## config.mk

```make
export PLATFORM = asap7
export DESIGN_NAME = trap_dispatch_ctrl
export DESIGN_NICKNAME = d
export VERILOG_FILES = /design/src/rtl/trap_dispatch_ctrl.sv
export SDC_FILE = /design/constraint.sdc
export NUM_CORES = 1
export LEC_CHECK = 0
export ABC_AREA = 1
export BUFFER_PORTS_ARGS = -buffer_cell BUFx2_ASAP7_75t_R
export CAP_MARGIN = 25
export CORE_ASPECT_RATIO = 0.75
export CORE_UTILIZATION = 45
export CORNER = BC
export DETAILED_ROUTE_END_ITERATION = 7
export PLACE_DENSITY = 0.82
export SYNTH_ARGS = -nofsm -noshare
export SYNTH_HDL_FRONTEND = slang
export SYNTH_SLANG_ARGS = --single-unit
```

## constraint.sdc

```tcl
# times in ps, capacitances in fF
create_clock -name clk -period 170 [get_ports clk]
set_clock_uncertainty 15 [all_clocks]
set_input_delay 0 -clock clk [delete_from_list [all_inputs] [get_ports clk]]
set_output_delay 0 -clock clk [all_outputs]
set_load 5 [all_outputs]
```

## src/rtl/trap_dispatch_ctrl.sv

```systemverilog
// Trap dispatch controller: prioritises exception/interrupt events, latches one
// winner with cause/EPC and hands it to the CSR trap sequencer via req/ack/done.
module trap_dispatch_ctrl #(
  parameter logic [31:0] CAUSE_IRQ = 32'h8000000B,
  parameter int          CNT_W     = 16
) (
  input  logic             clk,
  input  logic             rst,
  input  logic             illegal_inst,
  input  logic             ecall_m,
  input  logic             l_access_fault,
  input  logic             s_access_fault,
  input  logic             mret,
  input  logic             interrupt,
  input  logic             mstatus_mie,
  input  logic [31:0]      epc_cur,
  input  logic [31:0]      epc_next,
  input  logic             trap_ack,
  input  logic             trap_done,
  output logic             trap_req,
  output logic             trap_is_mret,
  output logic [31:0]      trap_cause,
  output logic [31:0]      trap_epc,
  output logic             stall,
  output logic             irq_pending,
  output logic [CNT_W-1:0] trap_count
);

  typedef enum logic [1:0] {IDLE, REQ, BUSY} state_e;

  state_e           state_q, state_d;
  logic             irq_pending_q, irq_pending_d;
  logic [31:0]      cause_q, cause_d;
  logic [31:0]      epc_q, epc_d;
  logic             is_mret_q, is_mret_d;
  logic [CNT_W-1:0] cnt_q, cnt_d;

  logic        sync_evt;
  logic        irq_win;
  logic        win_valid;
  logic [31:0] win_cause;
  logic [31:0] win_epc;
  logic        win_mret;

  // Winner selection: synchronous events (incl. mret) always beat the interrupt,
  // and the interrupt may bypass the pending latch in the cycle it arrives.
  always_comb begin
    // NOTE: every always_comb output gets a default first so no latch is inferred.
    win_cause = 32'd0;
    win_epc   = epc_cur;
    win_mret  = 1'b0;
    sync_evt  = illegal_inst | ecall_m | l_access_fault | s_access_fault | mret;
    irq_win   = mstatus_mie & (interrupt | irq_pending_q) & ~sync_evt;
    win_valid = (state_q == IDLE) & (sync_evt | irq_win);
    if (illegal_inst)        win_cause = 32'd2;
    else if (ecall_m)        win_cause = 32'd11;
    else if (l_access_fault) win_cause = 32'd5;
    else if (s_access_fault) win_cause = 32'd7;
    else if (mret)           win_mret  = 1'b1;
    else begin
      win_cause = CAUSE_IRQ;
      win_epc   = epc_next;
    end
  end

  always_ff @(posedge clk) begin
    // NOTE: sequential state uses non-blocking assignments only, so every
    // register samples the pre-edge values of the others.
    if (rst) begin
      state_q       <= IDLE;
      irq_pending_q <= 1'b0;
      cause_q       <= 32'd0;
      epc_q         <= 32'd0;
      is_mret_q     <= 1'b0;
      cnt_q         <= '0;
    end else begin
      state_q       <= state_d;
      irq_pending_q <= irq_pending_d;
      cause_q       <= cause_d;
      epc_q         <= epc_d;
      is_mret_q     <= is_mret_d;
      cnt_q         <= cnt_d;
    end
  end

  always_comb begin
    state_d       = state_q;
    irq_pending_d = (irq_pending_q | interrupt) & ~((state_q == IDLE) & irq_win);
    cause_d       = cause_q;
    epc_d         = epc_q;
    is_mret_d     = is_mret_q;
    cnt_d         = cnt_q;
    case (state_q)
      IDLE: if (win_valid) state_d = REQ;
      REQ:  if (trap_ack) begin
        state_d = BUSY;
        if (cnt_q != '1) cnt_d = cnt_q + CNT_W'(1);
      end
      BUSY: if (trap_done) state_d = IDLE;
      default: state_d = IDLE;
    endcase
    // Payload is frozen for the whole REQ/BUSY window and reads zero in IDLE.
    if (win_valid) begin
      cause_d   = win_cause;
      epc_d     = win_epc;
      is_mret_d = win_mret;
    end else if (state_d == IDLE) begin
      cause_d   = 32'd0;
      epc_d     = 32'd0;
      is_mret_d = 1'b0;
    end
  end

  always_comb begin
    trap_req     = (state_q == REQ);
    stall        = (state_q != IDLE);
    trap_cause   = cause_q;
    trap_epc     = epc_q;
    trap_is_mret = is_mret_q;
    irq_pending  = irq_pending_q;
    trap_count   = cnt_q;
  end

endmodule

```

# Yosys cells after proc, flatten, opt, wreduce, memory -nomap -nowiden
# Index checks and enable logic that the tools add are counted.
[word_totals]
reg_bits = 84
in_bits = 75
elab_cells = 52
[classes]
addsub = 1
n_eq_ne = 3
muxes = 24
bitwise = 13
n_reduce_logical = 5
[op_table]
columns = ["operator", "n"]
rows = [
  ["$mux W32", 13],
  ["$add A16 B1 Y16 const B", 1],
  ["$ne A16 B16 Y1 const B", 1],
  ["$mux W1", 7],
  ["$mux W2", 3],
  ["$or A1 B1 Y1", 6],
  ["$pmux W2 S3", 1],
  ["$and A1 B1 Y1", 5],
  ["$logic_not A2 Y1", 2],
  ["$reduce_bool A2 Y1", 2],
  ["$reduce_and A3 Y1", 1],
  ["$eq A2 B1 Y1 const B", 1],
  ["$eq A2 B2 Y1 const B", 1],
  ["$not A1 Y1", 2],
]

# Logic depth before layout (Yosys ltp)
# Gate-level depths: netlist of run 1.
[logic_depth]
word_depth = 13
ltp_mapped = 9
mapped_depth_nobuf = 8

# Least setup slack after synthesis of run 1
# No wires, ideal clock.
[synth_timing]
kind = "register to register"
from = "reg cnt_q[0] (netlist: trap_count[0])"
to = "reg cnt_q[14] (netlist: trap_count[14])"
setup_time_ps = 15.4
arrival_ps = 163.3
path_slack_ps = -23.8
stages_incl_launch_ff = 9
path_cell_list = "DFFHQNx1 -> NOR2x2 -> NAND2x2 -> NOR3x2 -> NAND2x2 -> INVx2 -> NAND2x1 -> OAI21x1 -> NOR2x1"
[synth_between]
elab_chain_len = 2
elab_cells_between_ends = 3
[synth_lines]
columns = ["item", "line_no", "text"]
rows = [
  ["start: declaration", "36", "logic [CNT_W-1:0] cnt_q, cnt_d;"],
  ["start signal: assignment", "82", "cnt_q <= cnt_d;"],
  ["branches (longest 2 deep; another with $add A16 B1 Y16)", "--", ""],
]
# Parallel ways; which one is timed is not known.
# A chain may end at the register's enable or synchronous reset.

# Final worst setup path of run 1
[layout_timing]
from = "reg cnt_q[3] (netlist: trap_count[3])"
to = "reg cnt_q[1] (netlist: trap_count[1])"
[layout_between]
elab_chain_len = 2
[layout_lines]
columns = ["item", "line_no", "text"]
rows = [
  ["$ne A16 B16 Y1", "97", "if (cnt_q != '1) cnt_d = cnt_q + CNT_W'(1);"],
  ["$reduce_and A3 Y1 (no source line)", "--", ""],
]
# No other way between the ends.

==> results of run 1 <==
metrics by stage:
stage | power (mW) | utilization [%] | instances
finish | 1.776 | 76.66 | 894
global route | 1.818 | 76.66 | 894
CTS | 1.710 | 72.43 | 861
detailed placement | 0.9869 | 57.82 | 684
global placement | 0.9837 | 57.82 | 684
floorplan | 0.9073 | - | 489
cell usage after synthesis:
master     n
NOR2x2     6
NAND2x1   92
INVx1     63
AOI21x1   51
BUFx12f    2
AND3x2     1
AND3x1     4
AND2x2    41
TIELOx1    1
NOR3x2     1
OA211x2    1
INVx2      6
OAI21x1    7
NAND2x2    5
OR4x1      2
OA21x2     5
XOR2x2     4
AO21x1    38
BUFx2     40
NAND3x1    5
BUFx6f     3
NOR2x1    20
NAND3x2    1
DFFHQNx1  57
NOR3x1     3
BUFx3      4
power by group through the flow:
stage | Clock [mW] | Sequential [mW] | Combinational, mW
5_1_grt | 0.608 | 0.559 | 0.651
4_1_cts | 0.593 | 0.558 | 0.559
3_3_place_gp | 0 | 0.575 | 0.408
6_report | 0.587 | 0.558 | 0.631
2_1_floorplan | 0 | 0.575 | 0.332
3_5_place_dp | 0 | 0.576 | 0.411
layout by cell type (no fill, tap or decap), types with 4 or more instances in the layout:
cell | netlist | final
AND2x2 | 41 | 39
AND3x1 | 4 | 4
AO21x1 | 38 | 37
AOI21x1 | 51 | 51
BUFx12f | 2 | 10
BUFx2 | 40 | 298
BUFx3 | 4 | 46
BUFx4 | 0 | 9
BUFx6f | 3 | 15
DFFHQNx1 | 57 | 53
DFFHQNx2 | 0 | 4
INVx1 | 63 | 58
INVx2 | 6 | 10
NAND2x1 | 92 | 56
NAND2x2 | 5 | 41
NAND3x1 | 5 | 4
NOR2x1 | 20 | 19
NOR2x2 | 6 | 7
OA21x2 | 5 | 5
OAI21x1 | 7 | 7
TIELOx1 | 1 | 27
XOR2x2 | 4 | 4
tightest hold or removal path, cell delays in order:
cell     delay (ps)
BUFx2            10
BUFx2            12
AND2x2           12
AO21x1           12
BUFx2            13
NAND2x2           7
AOI21x1           6
registers in the layout (all words and copies together), names as in the netlist:
name	count
trap_count	16
trap_cause	5
irq_pending	1
trap_is_mret	1
trap_epc	32
state_q	2
per-layer routing:
metal / GRT usage (%) / wire (um)
M2: 23.83 / 542
M3: 23.45 / 802
M4: 3.404 / 186
M5: 3.614 / 69
M6: 0 / 0
M7: 0 / 0
worst max-delay path by stage:
stage	cells past startpoint	endpoint	start
after floorplan	8	trap_count[14]$_SDFFE_PP0P_	trap_count[4]$_SDFFE_PP0P_
after global placement	8	trap_count[14]$_SDFFE_PP0P_	trap_count[1]$_SDFFE_PP0P_
after detailed placement	8	trap_count[14]$_SDFFE_PP0P_	trap_count[1]$_SDFFE_PP0P_
after CTS	8	trap_count[15]$_SDFFE_PP0P_	trap_count[1]$_SDFFE_PP0P_
after global routing	8	trap_count[1]$_SDFFE_PP0P_	trap_count[3]$_SDFFE_PP0P_
final	8	trap_count[1]$_SDFFE_PP0P_	trap_count[3]$_SDFFE_PP0P_
area by class of cell:
type	instances	area, um^2	area share (%)
clock buffers	15	2.449	2.790
clock inverters	1	0.07290	0.08304
inverters	69	3.193	3.637
multi-input cells	287	31.42	35.79
flip-flops and latches	57	16.68	19.00
well taps	68	1.983	2.259
tie cells	27	1.181	1.345
repair buffers	370	30.81	35.09
logic make-up (layout without fill, tap and decap cells):
kind of cell           Yosys count  in the layout  share of synthesized area (%)
AND/OR/NAND/NOR                181            181                          33.12
flip-flops                      57             57                          31.44
buffers and inverters          118            455                          13.87
other                            1             27                        0.08274
AO/OA/AOI/OAI                  102            102                          20.27
XOR/XNOR                         4              4                          1.213
what timing repair did:
item	4_1_cts	5_1_grt
pin swaps	17	15
hold buffers	145	26
gates cloned	7	1
hold endpoints to repair	56	25
setup buffers	9	7
resized for setup	40	46
endpoints found under the setup margin	54	59
==> run summary, run 1 <==
Chip Width: 14.52 um
Synth cell types: 26
final hold slack: 0.8670 ps
failing checks: negative setup slack
final instance area: 87.79 um^2
CP startpoint kind: register
r2r setup slk: -17 ps
hold path depth: 7
DIE HEIGHT: 11.39 um
final hold vios: 0
CP bufs+invs: 1
DRC: 0
Root Driver: BUFx4
Post-Route Setup TNS: -469.6 ps
worst setup margin: -16.91 ps
CP arrival: 209 ps
max incr delay on CP: 46 ps
H-Tree Depth: 3
transition time of the tightest slew-check pin: 82.84 ps
Final #Nets: 896
Top delay family on crit path: simple AND/OR/NAND/NOR gates
RD Place Congestion: 0.5608
FILL cells: 521
CP dominant cell by count: NAND2x2
Mean Syn Cell Area: 0.1142 um^2
Ant. Diodes: 0
Peak supply drop: 7.667 mV
top cell type by total area after synthesis: DFFHQNx1
row count: 34
worst reg2reg endpoint: trap_count[1]$_SDFFE_PP0P_
Comb pwr share: 35.5%
Post-DP HPWL: 932 um
Int Pwr: 1.235 mW
Tcrit/Tclk final: 109.9%
Via density: 5.865
Core Footprint: 114.5 um^2
Synth top area share: 31.44%
Placement Cell Area: 66.21 um^2
initial core utilization: 46.17%
CTS tree: done
gate count after technology mapping: 463
crit-path cells: NOR2x2, NAND2x2, NOR3x1, AOI21x1, BUFx3, NAND2x2, AND2x2, NOR2x1
Critical Path End Type: register
GRT Overall Usage: 11.20%
Total Wirelength: 1.601 mm
clock-pin slew on the worst setup and hold paths: 17 ps
Ports: 159
die area: 165.3 um^2
max-cap violation count: 0
leakage dissipation: 60.20 nW
clock share of power: 33.1%
min-delay src: epc_cur[24]
Num Clock Sinks: 57
Seq/Total Area, Yosys: 31.44%
top cells by area, synth: DFFHQNx1, NAND2x1, AOI21x1
Yosys reg bits: 57
Reg2Reg Depth: 8
CP Max Fanout: 4
CTS Buf Count: 9
CP max-delay cell: DFFHQNx1
GRT overflow: 0
routed len/inst: 1.791 um
Synth Cell Area: 52.87 um^2
max frequency: 5.350 GHz
Final Max Slew Viols: 0
worst rel slew slack: 74.11%
1st-iter DRT viols: 65
RSZ-0062 raised after global routing: true
pre-CTS setup slack: -17.41 ps
minimum clock period: 186.9 ps
Hold Path Sink: trap_epc[24]$_SDFFE_PP0P_
yosys warns: 1
global-route wire length before repair: 2.375 mm
critical path required time: 192 ps
drt first pass iters: 4
Final ANT Viol Nets: 0
outcome: finished with violations
Clock Path Buffers: 2
Area growth, synth to finish: 66.05%
clock latency on the worst-skew pair: 46 ps
layout cell share with drive strength beyond 1: 61.26%
register share of total power: 31.4%
vias in the first global route: 5,097
Worst Hold Class: in -> reg
IO Port Bufs: 131
net switching power: 540.9 uW
Net Sw Frac: 30.45%
WS Path Type: reg -> reg
r2r startpoint: trap_count[3]$_SDFFE_PP0P_
via count: 5,243
Pwr Density: 20,240 nW/um^2
final setup violating endpoints: 52
largest net degree at the start of global routing: 32
(Power assumes the default switching activity.)
==> run 2, diff against run 1 <==
--- a/config.mk
+++ b/config.mk
@@ -12,7 +12,8 @@
 export CORE_UTILIZATION = 45
 export CORNER = BC
 export DETAILED_ROUTE_END_ITERATION = 7
-export PLACE_DENSITY = 0.82
+export PLACE_DENSITY = 0.84
 export SYNTH_ARGS = -nofsm -noshare
 export SYNTH_HDL_FRONTEND = slang
 export SYNTH_SLANG_ARGS = --single-unit
+export TNS_END_PERCENT = 100
==> run summary, run 2 (synthesis gave the netlist of run 1 again) <==
vias in the first global route: 5,170 (was 5,097)
Root Driver: BUFx4 (unchanged)
RD Place Congestion: 0.5508 (was 0.5608)
Core Footprint: 114.5 um^2 (unchanged)
Total Wirelength: 1.680 mm (was 1.601 mm)
routing usage on M4: 4.243% (was 3.404%)
Largest register FFs: 32 (unchanged)
via count: 5,316 (was 5,243)
GRT Overall Usage: 11.98% (was 11.20%)
final instance area: 88.18 um^2 (was 87.79 um^2)
Clock Path Buffers: 2 (unchanged)
drt first pass iters: 4 (unchanged)
die area: 165.3 um^2 (unchanged)
Tcrit/Tclk final: 109.1% (was 109.9%)
GR M2 Demand/Resource: 22.75% (was 23.83%)
row count: 34 (unchanged)
minimum clock period: 185.5 ps (was 186.9 ps)
outcome: finished with violations (unchanged)
1st-iter DRT viols: 78 (was 65)
Final Max Slew Viols: 0 (unchanged)
WS Path Type: reg -> reg (unchanged)
DR WL M4: 155 um (was 186 um)
Pwr Density: 18,850 nW/um^2 (was 20,240 nW/um^2)
area occupied by multi-input gates: 31.86 um^2 (was 31.42 um^2)
DRC: 0 (unchanged)
transition time of the tightest slew-check pin: 80.23 ps (was 82.84 ps)
clock-pin slew on the worst setup and hold paths: 17 ps (about the same)
critical path required time: 196 ps (was 192 ps)
Ant. Diodes: 0 (unchanged)
worst rel slew slack: 74.93% (was 74.11%)
largest net degree at the start of global routing: 30 (was 32)
RSZ-0062 raised after global routing: true (unchanged)
CTS Buf Count: 9 (unchanged)
pre-CTS setup slack: -16.32 ps (was -17.41 ps)
Post-DP HPWL: 968.7 um (was 932 um)
Worst Hold Class: in -> reg (unchanged)
Critical Path End Type: register (unchanged)
clock latency on the worst-skew pair: 47 ps (was 46 ps)
leakage dissipation: 60.62 nW (was 60.20 nW)
busiest grt layer: M3 (was M2)
Area growth, synth to finish: 66.80% (was 66.05%)
failing checks: negative setup slack (unchanged)
CP startpoint kind: register (unchanged)
register area: 16.65 um^2 (was 16.68 um^2)
H-Tree Depth: 3 (unchanged)
final setup violating endpoints: 54 (was 52)
M3 Wirelength: 873 um (was 802 um)
max frequency: 5.391 GHz (was 5.350 GHz)
max-cap violation count: 0 (unchanged)
Placement Cell Area: 67.35 um^2 (was 66.21 um^2)
final hold vios: 0 (unchanged)
IO Port Bufs: 131 (unchanged)
Via density: 5.894 (was 5.865)
layout cell share with drive strength beyond 1: 62.23% (was 61.26%)
global-route wire length before repair: 2.477 mm (was 2.375 mm)
GRT overflow: 0 (unchanged)
Num Clock Sinks: 57 (unchanged)
Peak supply drop: 7.083 mV (was 7.667 mV)
GR Layer Usage M3: 26.54% (was 23.45%)
CTS tree: done (unchanged)
routed len/inst: 1.863 um (was 1.791 um)
DIE HEIGHT: 11.39 um (unchanged)
CP Max Fanout: 4 (unchanged)
Final ANT Viol Nets: 0 (unchanged)
commonest non-fill, non-tap cell in the layout: BUFx2 (unchanged)
Chip Width: 14.52 um (unchanged)
initial core utilization: 46.17% (unchanged)
FILL cells: 424 (was 521)
CP arrival: 211 ps (was 209 ps)
M2 Wirelength: 551 um (was 542 um)
Final #Nets: 904 (was 896)
worst setup margin: -15.50 ps (was -16.91 ps)
most frequent cells in the layout: BUFx2, INVx1, DFFHQNx1, NAND2x1 (was BUFx2, INVx1, NAND2x1, DFFHQNx1, AOI21x1)
Ports: 159 (unchanged)
[run 2: changes by cell type in the layout (fill, tap and decap cells not counted), sizes merged]
cell	before	now
BUF	385	394
INV	70	69
[run 2: worst max-delay path, cell delays in order, from the launching register on]
cell      delay [ps]
DFFHQNx1          51
INVx3             13
NAND2x2           13
NOR3x1            14
AOI21x1           16
BUFx6f            18
BUFx6f            14
AO21x1            17
NOR2x1             8
[run 2: layout make-up]
class	count	area share, %
multi-input cells	287	36.13
repair buffers	378	35.38
flip-flops and latches	57	18.88
inverters	69	3.704
clock buffers	16	2.315
well taps	68	2.249
tie cells	27	1.339
[run 2: worst paths after layout]
check	startpoint	endpoint	slack, ps	cells after the start
max reg2reg	trap_count[2]$_SDFFE_PP0P_	trap_count[6]$_SDFFE_PP0P_	-15	8
min	epc_cur[23]	trap_epc[23]$_SDFFE_PP0P_	0.1	7
min reg2reg	trap_count[15]$_SDFFE_PP0P_	trap_count[15]$_SDFFE_PP0P_	33	2
max	trap_count[2]$_SDFFE_PP0P_	trap_count[6]$_SDFFE_PP0P_	-15	8
[run 2: what timing repair did]
action,in CTS,in global routing
hold endpoints to repair,56,26
hold buffers,145,26
pin swaps,31,17
setup buffers,12,9
resized for setup,62,19
cloned,2,0
setup endpoints to repair,55,60
[run 2: power by group]
| group | switching, mW | leakage [nW] | total (mW) | internal (mW) |
|---|---|---|---|---|
| combinational | 0.326 | 49.6 | 0.615 | 0.289 |
| clock | 0.194 | 1.67 | 0.488 | 0.293 |
| sequential | 0.0115 | 9.36 | 0.559 | 0.547 |
[run 2: metrics by stage]
stage	TNS [ps]	power, mW	hold slack (ps)	cells	utilization (%)
after global routing	-836.4	1.698	0.8924	902	77.01
after global placement	-257.8	1.004	6.747	693	58.81
final	-592.9	1.662	0.1050	902	77.01
after CTS	-448.4	1.630	-12.12	868	74.29
after detailed placement	-281.1	1.009	8.292	693	58.81
after floorplan	-226.9	0.9073	-2.999	489	-
[run 2: layer usage]
layer | vias to the layer above | part of all wire (%)
M7 | - | 0
M6 | 0 | 0
M5 | 0 | 5.9
M4 | 106 | 9.2
M3 | 370 | 52
M2 | 2746 | 33
M1 | 2094 | -
==> run 3, diff against run 2 <==
--- a/config.mk
+++ b/config.mk
@@ -12,7 +12,7 @@
 export CORE_UTILIZATION = 45
 export CORNER = BC
 export DETAILED_ROUTE_END_ITERATION = 7
-export PLACE_DENSITY = 0.84
+export PLACE_DENSITY_LB_ADDON = 0.08
 export SYNTH_ARGS = -nofsm -noshare
 export SYNTH_HDL_FRONTEND = slang
 export SYNTH_SLANG_ARGS = --single-unit
==> run summary, run 3 (synthesis gave the netlist of run 1 again) <==
die area: 165.3 um^2 (unchanged)
worst setup margin: -16.91 ps (was -15.50 ps)
Worst Hold Class: in -> reg (unchanged)
Total Wirelength: 1.467 mm (was 1.680 mm)
row count: 34 (unchanged)
outcome: finished with violations (unchanged)
GRT Overall Usage: 10.40% (was 11.98%)
min-delay src: epc_cur[28] (was epc_cur[23])
CP Max Fanout: 6 (was 4)
Final #Nets: 897 (was 904)
GRT overflow: 0 (unchanged)
routing usage on M4: 4.482% (was 4.243%)
GR M2 Demand/Resource: 21.39% (was 22.75%)
pre-CTS setup slack: -18.30 ps (was -16.32 ps)
Ant. Diodes: 0 (unchanged)
RD Place Congestion: 0.5417 (was 0.5508)
busiest grt layer: M2 (was M3)
RSZ-0062 raised after global routing: true (unchanged)
1st-iter DRT viols: 67 (was 78)
Largest register FFs: 32 (unchanged)
Critical Path End Type: register (unchanged)
worst rel slew slack: 75.36% (was 74.93%)
Final ANT Viol Nets: 0 (unchanged)
vias in the first global route: 4,936 (was 5,170)
global-route wire length before repair: 2.185 mm (was 2.477 mm)
Root Driver: BUFx4 (unchanged)
leakage dissipation: 60.07 nW (was 60.62 nW)
clock latency on the worst-skew pair: 46 ps (was 47 ps)
CP arrival: 206 ps (was 211 ps)
DIE HEIGHT: 11.39 um (unchanged)
H-Tree Depth: 3 (unchanged)
max-cap violation count: 0 (unchanged)
clock-pin slew on the worst setup and hold paths: 15 ps (was 17 ps)
final hold vios: 0 (unchanged)
Ports: 159 (unchanged)
WS Path Type: reg -> reg (unchanged)
commonest non-fill, non-tap cell in the layout: BUFx2 (unchanged)
M3 Wirelength: 704 um (was 873 um)
Pwr Density: 18,340 nW/um^2 (was 18,850 nW/um^2)
M2 Wirelength: 532 um (was 551 um)
transition time of the tightest slew-check pin: 78.85 ps (was 80.23 ps)
Final Max Slew Viols: 0 (unchanged)
crit path launch: trap_count[1]$_SDFFE_PP0P_ (was trap_count[2]$_SDFFE_PP0P_)
Placed Cells: 685 (was 693)
via count: 5,099 (was 5,316)
FILL cells: 528 (was 424)
final hold slack: 0.7426 ps (was 0.1050 ps)
CTS Buf Count: 9 (unchanged)
max frequency: 5.350 GHz (was 5.391 GHz)
Post-Route Setup TNS: -422.5 ps (was -592.9 ps)
failing checks: negative setup slack (unchanged)
Core Footprint: 114.5 um^2 (unchanged)
CTS tree: done (unchanged)
IO Port Bufs: 131 (unchanged)
largest net degree at the start of global routing: 33 (was 30)
Via density: 5.697 (was 5.894)
drt first pass iters: 4 (unchanged)
r2r startpoint: trap_count[1]$_SDFFE_PP0P_ (was trap_count[2]$_SDFFE_PP0P_)
Chip Width: 14.52 um (unchanged)
final non-filler cell total: 895 (was 902)
Clock Path Buffers: 2 (unchanged)
DRC: 0 (unchanged)
final setup violating endpoints: 55 (was 54)
minimum clock period: 186.9 ps (was 185.5 ps)
CP startpoint kind: register (unchanged)
critical path required time: 189 ps (was 196 ps)
routed len/inst: 1.639 um (was 1.863 um)
Post-DP HPWL: 906 um (was 968.7 um)
Num Clock Sinks: 57 (unchanged)
GR Layer Usage M3: 21.04% (was 26.54%)
layout cell share with drive strength beyond 1: 63.12% (was 62.23%)
most frequent cells in the layout: BUFx2, INVx1, NAND2x2, DFFHQNx1, AOI21x1 (was BUFx2, INVx1, DFFHQNx1, NAND2x1)
Tcrit/Tclk final: 109.9% (was 109.1%)
initial core utilization: 46.17% (unchanged)
Area growth, synth to finish: 66.24% (was 66.80%)
Peak supply drop: 7.032 mV (was 7.083 mV)
DR WL M4: 158 um (was 155 um)
run 3: power breakdown:
group | internal, mW | leakage, nW | switching (mW) | total (mW)
registers | 0.548 | 9.36 | 0.0120 | 0.560
logic | 0.303 | 49.4 | 0.336 | 0.639
clock network | 0.225 | 1.31 | 0.188 | 0.413
run 3: layer usage:
| metal | up-vias | part of all wire, % |
|---|---|---|
| M4 | 87 | 11 |
| M7 | - | 0 |
| M1 | 2080 | - |
| M5 | 0 | 4.9 |
| M2 | 2605 | 36 |
| M6 | 0 | 0 |
| M3 | 327 | 48 |
run 3: repair_timing:
action | CTS | global route
resized for setup | 48 | 44
hold buffers | 143 | 32
hold endpoints to repair | 55 | 25
setup buffers | 7 | 8
pin swaps | 17 | 29
cloned | 4 | 1
endpoints found under the setup margin | 53 | 57
run 3: path summary, 6_finish.rpt:
| path | to | slack [ps] | cells past startpoint |
|---|---|---|---|
| worst max-delay path | trap_count[12]$_SDFFE_PP0P_ | -17 | 7 |
| worst min-delay path | trap_epc[28]$_SDFFE_PP0P_ | 0.7 | 7 |
| worst max register to register | trap_count[12]$_SDFFE_PP0P_ | -17 | 7 |
| worst min register to register | trap_epc[25]$_SDFFE_PP0P_ | 32 | 3 |
run 3: metrics by stage:
stage / power, mW / utilization, % / instance area [um^2]
floorplan: 0.9073 / - / 54.62
global placement: 0.9867 / 57.84 / 66.24
detailed placement: 0.9889 / 57.84 / 66.24
CTS: 1.543 / 71.70 / 82.10
global route: 1.654 / 76.75 / 87.89
finish: 1.612 / 76.75 / 87.89
run 3: final cells by class:
cell class,instances,area [um^2],share of cell area (%)
clock buffers,15,1.648,1.875
clock inverters,1,0.07290,0.08295
inverters,69,3.178,3.616
multi-input cells,287,32.73,37.24
flip-flops and latches,57,16.65,18.94
well taps,68,1.983,2.256
tie cells,27,1.181,1.344
repair buffers,371,30.44,34.64
run 3: critical path: stages, from the launching register on:
cell,delay (ps)
DFFHQNx2,49
NOR2x2,14
NAND2x2,15
NOR3x1,15
AOI21x1,22
BUFx6f,22
OAI21x1,10
AOI21x1,9
